File: src/rtl/reg_file_hs.sv
// reg_file_hs: valid/ready register file with byte strobes, read-only protection and exposed config registers.
module reg_file_hs #(
  parameter int WIDTH = 8,
  parameter int DEPTH = 16,
  parameter int ADDR_W = (DEPTH > 1) ? $clog2(DEPTH) : 1,
  parameter int NUM_EXPOSED = 4,
  parameter logic [DEPTH-1:0] RO_MASK = '0
) (
  input  logic                         i_clk,
  input  logic                         i_rst,
  input  logic                         i_req_valid,
  output logic                         o_req_ready,
  input  logic                         i_req_write,
  input  logic [ADDR_W-1:0]            i_req_addr,
  input  logic [WIDTH-1:0]             i_req_wdata,
  input  logic [WIDTH/8-1:0]           i_req_wstrb,
  output logic                         o_rsp_valid,
  input  logic                         i_rsp_ready,
  output logic [WIDTH-1:0]             o_rsp_rdata,
  output logic                         o_rsp_err,
  output logic [NUM_EXPOSED*WIDTH-1:0] o_regs,
  output logic                         o_cfg_update
);
  localparam int NB = WIDTH / 8;
  localparam logic [DEPTH-1:0] ONE = 1;
  logic [WIDTH-1:0] regs_q [DEPTH];
  logic [WIDTH-1:0] regs_d [DEPTH];
  logic [WIDTH-1:0] rdata_q, rdata_d, rd;
  logic rsp_valid_q, rsp_valid_d, rsp_err_q, rsp_err_d, upd_q, upd_d;
  logic acc, in_range, ro, err, wr_ok;
  assign o_req_ready = !i_rst && (!rsp_valid_q || i_rsp_ready);
  assign acc = i_req_valid && o_req_ready;
  assign in_range = 32'(i_req_addr) < DEPTH;
  // out-of-range addresses shift the one-hot past the mask and read as writable; in_range covers them
  assign ro = |(RO_MASK & (ONE << i_req_addr));
  assign err = !in_range || (i_req_write && ro);
  assign wr_ok = acc && i_req_write && !err;
  always_comb begin
    rd = '0;
    regs_d = regs_q;
    for (int k = 0; k < DEPTH; k++)
      if (32'(i_req_addr) == k) begin
        rd = regs_q[k];
        for (int b = 0; b < NB; b++)
          if (wr_ok && i_req_wstrb[b]) regs_d[k][8*b +: 8] = i_req_wdata[8*b +: 8];
      end
    rsp_valid_d = acc || (rsp_valid_q && !i_rsp_ready);
    rsp_err_d = acc ? err : rsp_err_q;
    rdata_d = acc ? ((i_req_write || err) ? '0 : rd) : rdata_q;
    upd_d = wr_ok && |i_req_wstrb && (32'(i_req_addr) < NUM_EXPOSED);
  end
  always_ff @(posedge i_clk) begin
    if (i_rst) begin
      regs_q <= '{default: '0};
      rdata_q <= '0;
      rsp_valid_q <= 1'b0;
      rsp_err_q <= 1'b0;
      upd_q <= 1'b0;
    end else begin
      regs_q <= regs_d;
      rdata_q <= rdata_d;
      rsp_valid_q <= rsp_valid_d;
      rsp_err_q <= rsp_err_d;
      upd_q <= upd_d;
    end
  end
  for (genvar e = 0; e < NUM_EXPOSED; e++) begin : g_exp
    assign o_regs[e*WIDTH +: WIDTH] = regs_q[e];
  end
  assign o_rsp_valid = rsp_valid_q;
  assign o_rsp_rdata = rdata_q;
  assign o_rsp_err = rsp_err_q;
  assign o_cfg_update = upd_q;
endmodule
File: config.mk
export PLATFORM = asap7
export DESIGN_NAME = reg_file_hs
export DESIGN_NICKNAME = d
export VERILOG_FILES = /design/src/rtl/reg_file_hs.sv
export SDC_FILE = /design/constraint.sdc
export NUM_CORES = 1
export LEC_CHECK = 0
export BUFFER_PORTS_ARGS = -buffer_cell BUFx4_ASAP7_75t_R
export CAP_MARGIN = 20
export CORE_MARGIN = 1.2
export CORE_UTILIZATION = 50
export CORNER = TC
export DETAILED_ROUTE_END_ITERATION = 10
export GPL_TIMING_DRIVEN = 0
export HOLD_SLACK_MARGIN = 15.0
export PLACE_DENSITY = 0.7
export RECOVER_POWER = 50
export SYNTH_ARGS = -nofsm -noshare
export SYNTH_HDL_FRONTEND = slang
export SYNTH_SLANG_ARGS = --single-unit
File: constraint.sdc
# times in ps, capacitances in fF
create_clock -name i_clk -period 520 [get_ports i_clk]
set_clock_uncertainty 10 [all_clocks]
set_input_delay 104 -clock i_clk [delete_from_list [all_inputs] [get_ports i_clk]]
set_output_delay 104 -clock i_clk [all_outputs]
set_load 5 [all_outputs]
; Word-level counts from Yosys, hierarchy flattened
; Index checks and enable logic that the tools add are counted.
[classes]
eq_ne = 15
reduce_logical = 28
n_lt_le_gt_ge = 1
mux = 17
[op_table]
columns = cell, count
row1 = 8-bit 2-to-1 mux, 17
row2 = "4-bit == test, second input constant", 8
row3 = 2-bit AND reduction, 16
row4 = "4-bit by 3-bit == test with 1-bit output, second input constant", 4
row5 = "4-bit by 2-bit == test with 1-bit output, second input constant", 2
row6 = 1-bit logical AND, 6
row7 = "4-bit by 1-bit == test with 1-bit output, second input constant", 1
row8 = 4-bit logical NOT, 1
row9 = "4-bit by 3-bit less-than comparator with 1-bit output, second input constant", 1
row10 = 1-bit logical NOT, 3
row11 = 1-bit logical OR, 2
[totals]
in_bits = 18
out_inout_bits = 44
reg_bits = 138

; Longest topological paths before layout
; Gate-level depths: netlist of the first run.
[depth]
depth_word = 18
ltp_mapped = 8

; Worst setup path before layout of the first run
; No wires, ideal clock.
[synth_path]
kind = input to register
from = input port i_req_addr[1]
to = register regs_q[43] in the netlist's numbering
required_ps = 489.9
setup_time_ps = 20.1
t_arrival_ps = 310.4
slack_ps = 179.5
cell_stages = 8
path_cell_list = BUFx3 > INVx3 > OR4x1 > OR2x2 > BUFx4f > BUFx4f > NAND2x1 > OA211x2
[synth_via]
elab_chain_cells = 2
[synth_lines]
columns = item, line_no
row1 = start: declaration, 14  ; input logic [ADDR_W-1:0] i_req_addr,
row2 = 4-bit == test, 42  ; if (32'(i_req_addr) == k) begin
row3 = 2-bit AND reduction (no line), --
row4 = end signal: assignment, 60  ; regs_q <= regs_d;
row5 = end: declaration, 26  ; logic [WIDTH-1:0] regs_q [DEPTH];
; Every way passes these cells.
; A chain may end at the register's enable or synchronous reset.

; Worst setup path in the final report of the first run
[layout_path]
from = input port i_rst
to = output port o_req_ready
[layout_via]
elab_chain_cells = 2
[layout_lines]
columns = item, line_no
row1 = start: declaration, 10  ; input logic i_rst,
row2 = 1-bit logical NOT, 31  ; assign o_req_ready = !i_rst && (!rsp_valid_q || i_rsp_ready);
row3 = 1-bit logical AND, 31
row4 = end: declaration, 12  ; output logic o_req_ready,
; Every way passes these cells.

==> flow_metrics.py, run 1 <==
metrics = {
    "pwr": {
        "power.density_nw_per_um2": 6160,
        "leakagePower_uw": 0.127,
        "sequentialPowerShare_pct": 42.6,
        "combPwrFrac_pct": 8.2,
        "p_sw_uw": 163,
        "switching_share_pct": 21.8,
        "p_int_uw": 586,
        "p_clk_share_pct": 49.1,
        "vdd_drop_max_v": 0.00209,
    },
    "floorplanning": {
        "start_util_pct": 51.5,
        "dieWidth_um": 17.1,
        "rows": 53,
        "pin_count": 62,
        "dieArea_um2": 292,
        "die_h_um": 17.1,
        "core_um2": 209,
    },
    "worst_hold_path": {
        "hold_class": "input port to flip-flop",
        "min_from": "i_req_valid",
        "holdPathEnd": "o_rsp_valid$_SDFF_PP0_",
        "worstHoldPathCells": 2,
    },
    "placement": {
        "numPortBuffers": 58,
        "numPlacedInstances": 997,
        "placed_cell_area_um2": 117,
        "gp_congestion": 0.609,
        "place_hpwl_um": 1990,
    },
    "timing": {
        "slew_viol_final": 0,
        "fin_setup_tns_ps": 0,
        "relSlewSlack_pct": 68.8,
        "period_needed_ps": 411,
        "hold_violations": 0,
        "setup_viol": 0,
        "final.period_utilization_pct": 79.1,
        "tightest_slew_ps": 99.8,
        "rsz0062_at_grt": "false",
        "fmax_ghz": 2.43,
    },
    "synthesis": {
        "synth_area_leader_cell": "DFFHQNx1",
        "synth.yosys.seq_area_share_pct": 37.3,
        "synth_top_area_share_pct": 37.3,
        "yosysMostFrequentCell": "DFFHQNx1",
        "synth.avg_cell_area_um2": 0.129,
        "syn-instance-count": 833,
        "yosys-top-cells-count": "DFFHQNx1, NAND2x1, OA211x2, BUFx2, INVx1",
        "synthesis.area_um2": 108,
        "ys_top_cells_by_area": "DFFHQNx1, OA211x2, NAND2x1",
        "ys_types": 29,
        "synthArstFlopShare_pct": 0,
        "ys.flop_type": "DFFHQNx1",
        "synth_nets": 851,
        "ys_ff_latch": 138,
        "yosysWarnings": 1,
    },
    "clock_network": {
        "clk_latency_ps": 87,
        "cts_hold_buffers": 0,
        "cts_tree": "built",
        "htreeDepth": 4,
        "postCtsSetupRepairBufs": 0,
        "cts_max_path_buffers": 2,
        "cts_root_buf": "BUFx4",
        "cts.reportedPaths.clkPinSlew_ps": 14,
        "cts_buffers": 17,
        "postCtsResizedCells": 0,
        "clock_sinks": 138,
    },
    "cells_and_area": {
        "fillCellCount": 1071,
        "insertedDiodeCount": 0,
        "nNetsFinal": 928,
        "design_area_um2": 122,
        "fin_cells": 1026,
        "drive_above_1_share_pct": 44.3,
        "syn2layout_area_growth_pct": 12.8,
        "seqCellArea_um2": 40.2,
        "multi_input_area_um2": 54.5,
    },
    "critical_path": {
        "slowest_delay_ps": 40,
        "crit_buf_inv": 5,
        "critical_path.slowest_cell": "BUFx2",
        "crit_arrival_ps": 297,
        "r2r_start": "o_rsp_valid$_SDFF_PP0_",
        "critPathMaxFanout": 10,
        "worstSetupPathType": "input port to primary output",
        "path_cells": "BUFx4, BUFx2, INVx1, BUFx2, AND2x2, BUFx4",
        "worstReg2RegEnd": "regs_q[38]$_SDFFE_PP0P_",
        "cp.required_ps": 406,
        "start_kind": "input port",
        "crit_family": "buffers and inverters",
        "r2r_cells": 8,
        "r2r_slack_ps": 149,
        "crit_path_end_kind": "primary output",
    },
    "drt": {
        "vias_per_cell": 7.81,
        "drt_iter0_markers": 236,
        "drc": 0,
        "num_vias": 8009,
        "avgRoutedWirePerCell_um": 2.60,
        "wl_um": 2670,
        "dr.pass1.iters": 6,
        "ant_nets": 0,
    },
    "job": {
        "max_cap_violations": 0,
    },
    "grt": {
        "grt_pass1_vias": 7158,
        "grt_pass1_wl_um": 4000,
        "grt-ovfl-total": 0,
        "grt_max_degree": 17,
        "gr-usage-all-layers_pct": 11.2,
    },
    "outcome": {
        "status": "finished clean",
    },
}
==> final cells by class <==
cell class | count | area share, %
clock inverters | 1 | 0.0599
inverters | 57 | 2.07
plain buffers | 117 | 7.57
tie cells | 1 | 0.0360
clock buffers | 28 | 4.99
well taps | 106 | 2.54
flip-flops and latches | 138 | 33.1
multi-input cells | 520 | 44.8
repair buffers | 58 | 4.87
==> flip-flops by register name, indices dropped and copies added (netlist names) <==
name	cells
regs_q	96
o_regs	32
o_rsp_rdata	8
o_cfg_update	1
o_rsp_valid	1
==> worst reg2reg max path, stage by stage, from the launching register on <==
cell      delay (ps)
DFFHQNx1          60
NOR2x1            23
OR4x1             54
BUFx2             42
OR4x1             46
BUFx2             36
BUFx2             41
NAND2x1           17
OA211x2           28
==> kinds of logic after synthesis <==
family,count (synthesis),share of synthesized area [%]
AOI/OAI and AO/OA,272,30.0
and+or+nand+nor,248,20.5
buffers and inverters,174,12.1
DFF,138,37.3
other,1,0.0406
==> layer usage <==
layer  track usage, %  wire length [µm]
M2               26.4              1020
M3               22.4              1300
M6                  0                 5
M5               2.05                46
M4               3.30               294
M7                  0                 0
==> worst max path at each step <==
stage,start,endpoint,cells after the start
2_1_floorplan,i_req_addr[1],regs_q[43]$_SDFFE_PP0P_,8
3_3_place_gp,i_rst,regs_q[86]$_SDFFE_PP0P_,8
3_5_place_dp,i_rst,regs_q[86]$_SDFFE_PP0P_,8
4_1_cts,i_rst,o_req_ready,6
5_1_grt,i_rst,o_req_ready,6
6_report,i_rst,o_req_ready,6
==> power groups by stage <==
stage | clock network (µW) | logic [µW] | registers, µW
6_report | 368 | 61.7 | 319
5_1_grt | 377 | 63.5 | 319
4_1_cts | 368 | 61.5 | 319
3_5_place_dp | 0 | 61.3 | 329
3_3_place_gp | 0 | 60.9 | 329
2_1_floorplan | 0 | 44.8 | 329
==> stage by stage <==
stage	total power, µW	worst slack, ps	util (%)	hold WS (ps)
6_report	749	109	58.1	43.6
5_1_grt	760	102	58.1	39.6
4_1_cts	749	134	58.7	43.0
3_5_place_dp	390	127	55.8	71.7
3_3_place_gp	390	126	55.8	71.9
2_1_floorplan	374	179	-	69.7
==> cells in the final DEF (no fill, tap or decap), drive strengths merged <==
master	instances
BUF	203
NAND2	138
DFFHQN	138
OA211	130
INV	58
AO21	38
NOR2	24
OR3	24
OAI21	24
OR2	22
OA21	22
AOI21	19
OA31	18
OR4	12
AO32	12
AND2	11
AND3	9
OAI22	8
OR5	4
AND5	2
AND4	2
AO22	1
TIELO	1
Power figures use the tool's default switching activity.
==> inputs of run 2 (changes only) <==
--- a/config.mk
+++ b/config.mk
@@ -13,7 +13,7 @@
 export DETAILED_ROUTE_END_ITERATION = 10
 export GPL_TIMING_DRIVEN = 0
 export HOLD_SLACK_MARGIN = 15.0
-export PLACE_DENSITY = 0.7
+export PLACE_DENSITY = 0.73
 export RECOVER_POWER = 50
 export SYNTH_ARGS = -nofsm -noshare
 export SYNTH_HDL_FRONTEND = slang
==> constraint.sdc (replaced) <==
# times in ps, capacitances in fF
create_clock -name i_clk -period 332 [get_ports i_clk]
set_clock_uncertainty 10 [all_clocks]
set_input_delay 66.4 -clock i_clk [delete_from_list [all_inputs] [get_ports i_clk]]
set_output_delay 66.4 -clock i_clk [all_outputs]
set_load 5 [all_outputs]
==> flow_metrics.py, run 2 (synthesis results as in run 1) <==
metrics = {
    "timing": {
        "fmax_ghz": 3.08,
        "tightest_slew_ps": 94.3,
        "final.period_utilization_pct": 97.9,
        "rsz0062_at_grt": "false",
        "slew_viol_final": 0,
        "period_needed_ps": 325,
        "hold_violations": 0,
        "relSlewSlack_pct": 70.5,
        "setup_viol": 0,
    },
    "pwr": {
        "leakagePower_uw": 0.131,
        "vdd_drop_max_v": 0.00508,
        "power.density_nw_per_um2": 9420,
        "total_power_uw": 1160,
    },
    "critical_path": {
        "cp.depth": 8,
        "r2r_slack_ps": 7,
        "crit_family": "simple AND/OR/NAND/NOR gates",
        "critical_path.slowest_cell": "DFFHQNx1",
        "crit_buf_inv": 3,
        "r2r_start": "o_rsp_valid$_SDFF_PP0_",
        "crit_start": "o_rsp_valid$_SDFF_PP0_",
        "crit_arrival_ps": 384,
        "start_kind": "flip-flop",
        "crit_end": "regs_q[37]$_SDFFE_PP0P_",
        "cp.required_ps": 391,
        "crit_path_frequent_cell": "BUFx6f",
        "crit_path_end_kind": "flip-flop",
        "r2r_cells": 8,
        "worstSetupPathType": "flip-flop to flip-flop",
        "path_cells": "NOR2x1, OR4x2, BUFx6f, OR4x1, BUFx6f, BUFx12f, NAND2x1, OA211x2",
        "worstReg2RegEnd": "regs_q[37]$_SDFFE_PP0P_",
        "critPathMaxFanout": 10,
        "slowest_delay_ps": 60,
    },
    "grt": {
        "gr-usage-all-layers_pct": 10.9,
        "grt-ovfl-total": 0,
        "grt_max_degree": 17,
        "grt_pass1_wl_um": 3890,
        "grt_pass1_vias": 6997,
    },
    "drt": {
        "drt_iter0_markers": 201,
        "route.m4.wl_um": 299,
        "vias_per_cell": 7.70,
        "highest_layer": "M5",
        "wl_um": 2620,
        "wl_m3_um": 1260,
        "ant_nets": 0,
        "drc": 0,
        "avgRoutedWirePerCell_um": 2.53,
        "dr.pass1.iters": 4,
        "wl_m2_um": 1020,
        "num_vias": 7986,
    },
    "placement": {
        "numPlacedInstances": 997,
        "place_hpwl_um": 1890,
        "placed_cell_area_um2": 117,
        "numPortBuffers": 58,
        "gp_congestion": 0.623,
    },
    "cells_and_area": {
        "drive_above_1_share_pct": 45.1,
        "nNetsFinal": 937,
        "regMostFlops": "regs_q",
        "insertedDiodeCount": 0,
        "design_area_um2": 123,
        "fin_cells": 1037,
        "syn2layout_area_growth_pct": 14.5,
        "largest_reg_flops": 96,
        "final_cell_mix": "NAND2x1, DFFHQNx1, OA211x2",
    },
    "clock_network": {
        "cts.reportedPaths.clkPinSlew_ps": 16,
        "clk_latency_ps": 85,
        "cts_buffers": 17,
        "cts_root_buf": "BUFx4",
        "cts_max_path_buffers": 2,
        "cts_tree": "built",
        "htreeDepth": 4,
        "clock_sinks": 138,
    },
    "worst_hold_path": {
        "hold_class": "input port to flip-flop",
        "min_from": "i_req_wdata[5]",
    },
    "job": {
        "max_cap_violations": 0,
    },
    "floorplanning": {
        "rows": 53,
        "die_h_um": 17.1,
        "dieWidth_um": 17.1,
        "start_util_pct": 51.5,
        "dieArea_um2": 292,
        "core_um2": 209,
        "pin_count": 62,
    },
    "outcome": {
        "status": "finished clean",
    },
}
[run 2: how the worst min path moves through the flow]
stage | endpoint | slack (ps) | depth (start not counted)
6_report | regs_q[77]$_SDFFE_PP0P_ | 19 | 2
5_1_grt | regs_q[7]$_SDFFE_PP0P_ | 15 | 2
4_1_cts | regs_q[7]$_SDFFE_PP0P_ | 17 | 2
3_5_place_dp | regs_q[92]$_SDFFE_PP0P_ | 72 | 2
3_3_place_gp | o_regs[29]$_SDFFE_PP0P_ | 72 | 2
2_1_floorplan | o_rsp_valid$_SDFF_PP0_ | 67 | 1
[run 2: layout make-up]
| type | count | area, µm² |
|---|---|---|
| plain buffers | 117 | 10.4 |
| clock buffers | 26 | 5.55 |
| clock inverters | 5 | 0.452 |
| fillers | 1128 | 86.0 |
| inverters | 57 | 2.52 |
| multi-input cells | 520 | 54.5 |
| flip-flops and latches | 138 | 40.2 |
| well taps | 106 | 3.09 |
| tie cells | 1 | 0.0437 |
| repair buffers | 67 | 6.59 |
[run 2: stage by stage]
step | setup TNS (ps) | utilization, % | worst slack, ps | hold WS, ps
2_1_floorplan | 0 | - | 29.1 | 67.3
3_3_place_gp | -610 | 55.8 | -23.1 | 71.5
3_5_place_dp | -584 | 55.8 | -21.7 | 71.5
5_1_grt | 0 | 58.9 | 1.98 | 15.1
6_report | 0 | 58.9 | 6.83 | 19.1
4_1_cts | 0 | 58.8 | 0.562 | 17.3
[run 2: metal layers]
| metal | vias to the layer above | GRT usage [%] |
|---|---|---|
| M7 | - | 0 |
| M6 | 0 | 0 |
| M5 | 0 | 1.96 |
| M4 | 51 | 3.36 |
| M3 | 577 | 21.7 |
| M2 | 4321 | 26.1 |
| M1 | 3037 | - |
[run 2: power by group]
part           total (µW)  switching, µW  internal [µW]
Sequential            499           1.85            497
Combinational        98.9           61.0           37.9
Clock                 564            207            357
[run 2: worst register-to-register path: stages, from the launching register on]
cell      delay [ps]
DFFHQNx1          60
NOR2x1            22
OR4x2             55
BUFx6f            28
OR4x1             45
BUFx6f            27
BUFx12f           23
NAND2x1           11
OA211x2           28
[run 2: repair_timing]
action / CTS / global route
setup endpoints to repair: 0 / 8
hold endpoints to repair: 4 / 4
setup buffers: 0 / 0
hold buffers: 5 / 3
gates resized for setup: 0 / 3
==> inputs of run 3 (changes only) <==
--- a/config.mk
+++ b/config.mk
@@ -11,7 +11,7 @@
 export CORE_UTILIZATION = 50
 export CORNER = TC
 export DETAILED_ROUTE_END_ITERATION = 10
-export GPL_TIMING_DRIVEN = 0
+export GPL_TIMING_DRIVEN = 1
 export HOLD_SLACK_MARGIN = 15.0
 export PLACE_DENSITY = 0.73
 export RECOVER_POWER = 50
==> flow_metrics.py, run 3 (synthesis results as in run 1) <==
metrics = {
    "outcome": {
        "status": "finished clean",
    },
    "timing": {
        "period_needed_ps": 309,
        "setup_viol": 0,
        "relSlewSlack_pct": 37.1,
        "tightest_slew_ps": 201,
        "rsz0062_at_grt": "false",
        "fin_setup_tns_ps": 0,
        "slew_viol_final": 0,
        "final.period_utilization_pct": 93.0,
        "hold_violations": 0,
        "fmax_ghz": 3.24,
    },
    "drt": {
        "vias_per_cell": 7.99,
        "route.m4.wl_um": 230,
        "wl_m3_um": 1160,
        "avgRoutedWirePerCell_um": 2.49,
        "dr.pass1.iters": 4,
        "ant_nets": 0,
        "drc": 0,
        "wl_m2_um": 921,
        "wl_um": 2370,
        "drt_iter0_markers": 244,
        "num_vias": 7582,
    },
    "pwr": {
        "p_sw_uw": 273,
        "sequentialPowerShare_pct": 42.1,
        "combPwrFrac_pct": 7.6,
        "p_clk_share_pct": 50.3,
        "total_power_uw": 1190,
        "vdd_drop_max_v": 0.00375,
        "switching_share_pct": 23.0,
        "leakagePower_uw": 0.120,
        "power.density_nw_per_um2": 10100,
        "p_int_uw": 913,
    },
    "cells_and_area": {
        "nNetsFinal": 848,
        "syn2layout_area_growth_pct": 8.75,
        "regMostFlops": "regs_q",
        "design_area_um2": 117,
        "drive_above_1_share_pct": 39.5,
        "insertedDiodeCount": 0,
        "final_common_cell": "DFFHQNx1",
        "largest_reg_flops": 96,
        "final_cell_mix": "DFFHQNx1, NAND2x1, OA211x2",
    },
    "floorplanning": {
        "core_um2": 209,
        "rows": 53,
        "start_util_pct": 51.5,
        "die_h_um": 17.1,
        "dieArea_um2": 292,
        "dieWidth_um": 17.1,
        "pin_count": 62,
    },
    "critical_path": {
        "critPathMaxFanout": 16,
        "worstSetupPathType": "flip-flop to flip-flop",
        "crit_path_frequent_cell": "BUFx6f",
        "cp.required_ps": 392,
        "path_cells": "NOR2x1, OR4x1, BUFx6f, OR5x1, BUFx6f, NAND2x1, OA211x2",
        "crit_arrival_ps": 369,
        "slowest_delay_ps": 60,
        "start_kind": "flip-flop",
        "crit_path_end_kind": "flip-flop",
        "critical_path.slowest_cell": "DFFHQNx1",
    },
    "grt": {
        "top_usage_layer": "M2",
        "grt_pass1_vias": 6839,
        "grt_pass1_wl_um": 3660,
        "grt_max_degree": 131,
        "grtUsagem2_pct": 23.8,
        "use_m4_pct": 2.53,
        "gr-usage-m3_pct": 20.0,
        "gr-usage-all-layers_pct": 10.0,
        "grt-ovfl-total": 0,
    },
    "clock_network": {
        "cts.reportedPaths.clkPinSlew_ps": 16,
        "cts_buffers": 17,
        "cts_tree": "built",
        "cts_root_buf": "BUFx4",
        "clock_sinks": 138,
        "postCtsResizedCells": 0,
        "clk_latency_ps": 85,
        "cts_max_path_buffers": 2,
        "htreeDepth": 4,
    },
    "worst_hold_path": {
        "hold_class": "input port to flip-flop",
    },
    "placement": {
        "placed_cell_area_um2": 111,
        "numPortBuffers": 60,
        "gp_congestion": 0.586,
        "place_hpwl_um": 1580,
    },
    "job": {
        "max_cap_violations": 0,
    },
}
[run 3: routing by layer]
layer,vias to the layer above,share of wire [%]
M7,-,0
M6,0,0
M5,4,2.2
M4,60,9.7
M3,508,49
M2,4150,39
M1,2860,-
[run 3: worst paths after layout]
kind | startpoint | to | slack [ps] | cells after the start
max | o_rsp_valid$_SDFF_PP0_ | o_regs[1]$_SDFFE_PP0P_ | 23 | 7
min | i_req_wdata[6] | regs_q[38]$_SDFFE_PP0P_ | 30 | 2
max reg2reg | o_rsp_valid$_SDFF_PP0_ | o_regs[1]$_SDFFE_PP0P_ | 23 | 7
min reg2reg | regs_q[91]$_SDFFE_PP0P_ | regs_q[91]$_SDFFE_PP0P_ | 72 | 2
[run 3: what timing repair did]
action                                 4_1_cts  5_1_grt
hold buffers                                 2        0
setup buffers                                0        0
setup endpoints to repair                    0        0
endpoints found under the hold margin        1        0
[run 3: power groups by stage]
stage               combinational, µW  clock (µW)  sequential, µW
floorplan                        70.2           0             515
global placement                 88.2           0             515
detailed placement               88.9           0             515
CTS                              89.6         599             500
global route                     93.3         615             498
finish                           90.1         597             499
[run 3: layout make-up]
class | instances | area, µm²
Clock inverter | 7 | 0.875
Timing Repair Buffer | 95 | 10.1
Tie cell | 1 | 0.0437
Sequential cell | 138 | 40.2
Inverter | 57 | 2.54
Clock buffer | 25 | 5.80
Fill cell | 1010 | 92.2
Tap cell | 106 | 3.09
Multi-Input combinational cell | 520 | 54.5
[run 3: through the flow]
step	cells	utilization (%)	hold slack, ps	setup slack (ps)
2_1_floorplan	833	-	67.3	29.1
3_3_place_gp	915	52.8	72.0	4.47
3_5_place_dp	915	52.8	71.7	4.89
4_1_cts	949	56.0	28.0	25.5
5_1_grt	949	56.0	26.5	18.5
6_report	949	56.0	29.8	23.3
[run 3: critical path: cells and delay by family (launching register included)]
family	cells	cell delay, ps
AO/OA/AOI/OAI	1	28
flip-flops	1	60
AND/OR/NAND/NOR	4	136
buffers and inverters	2	54
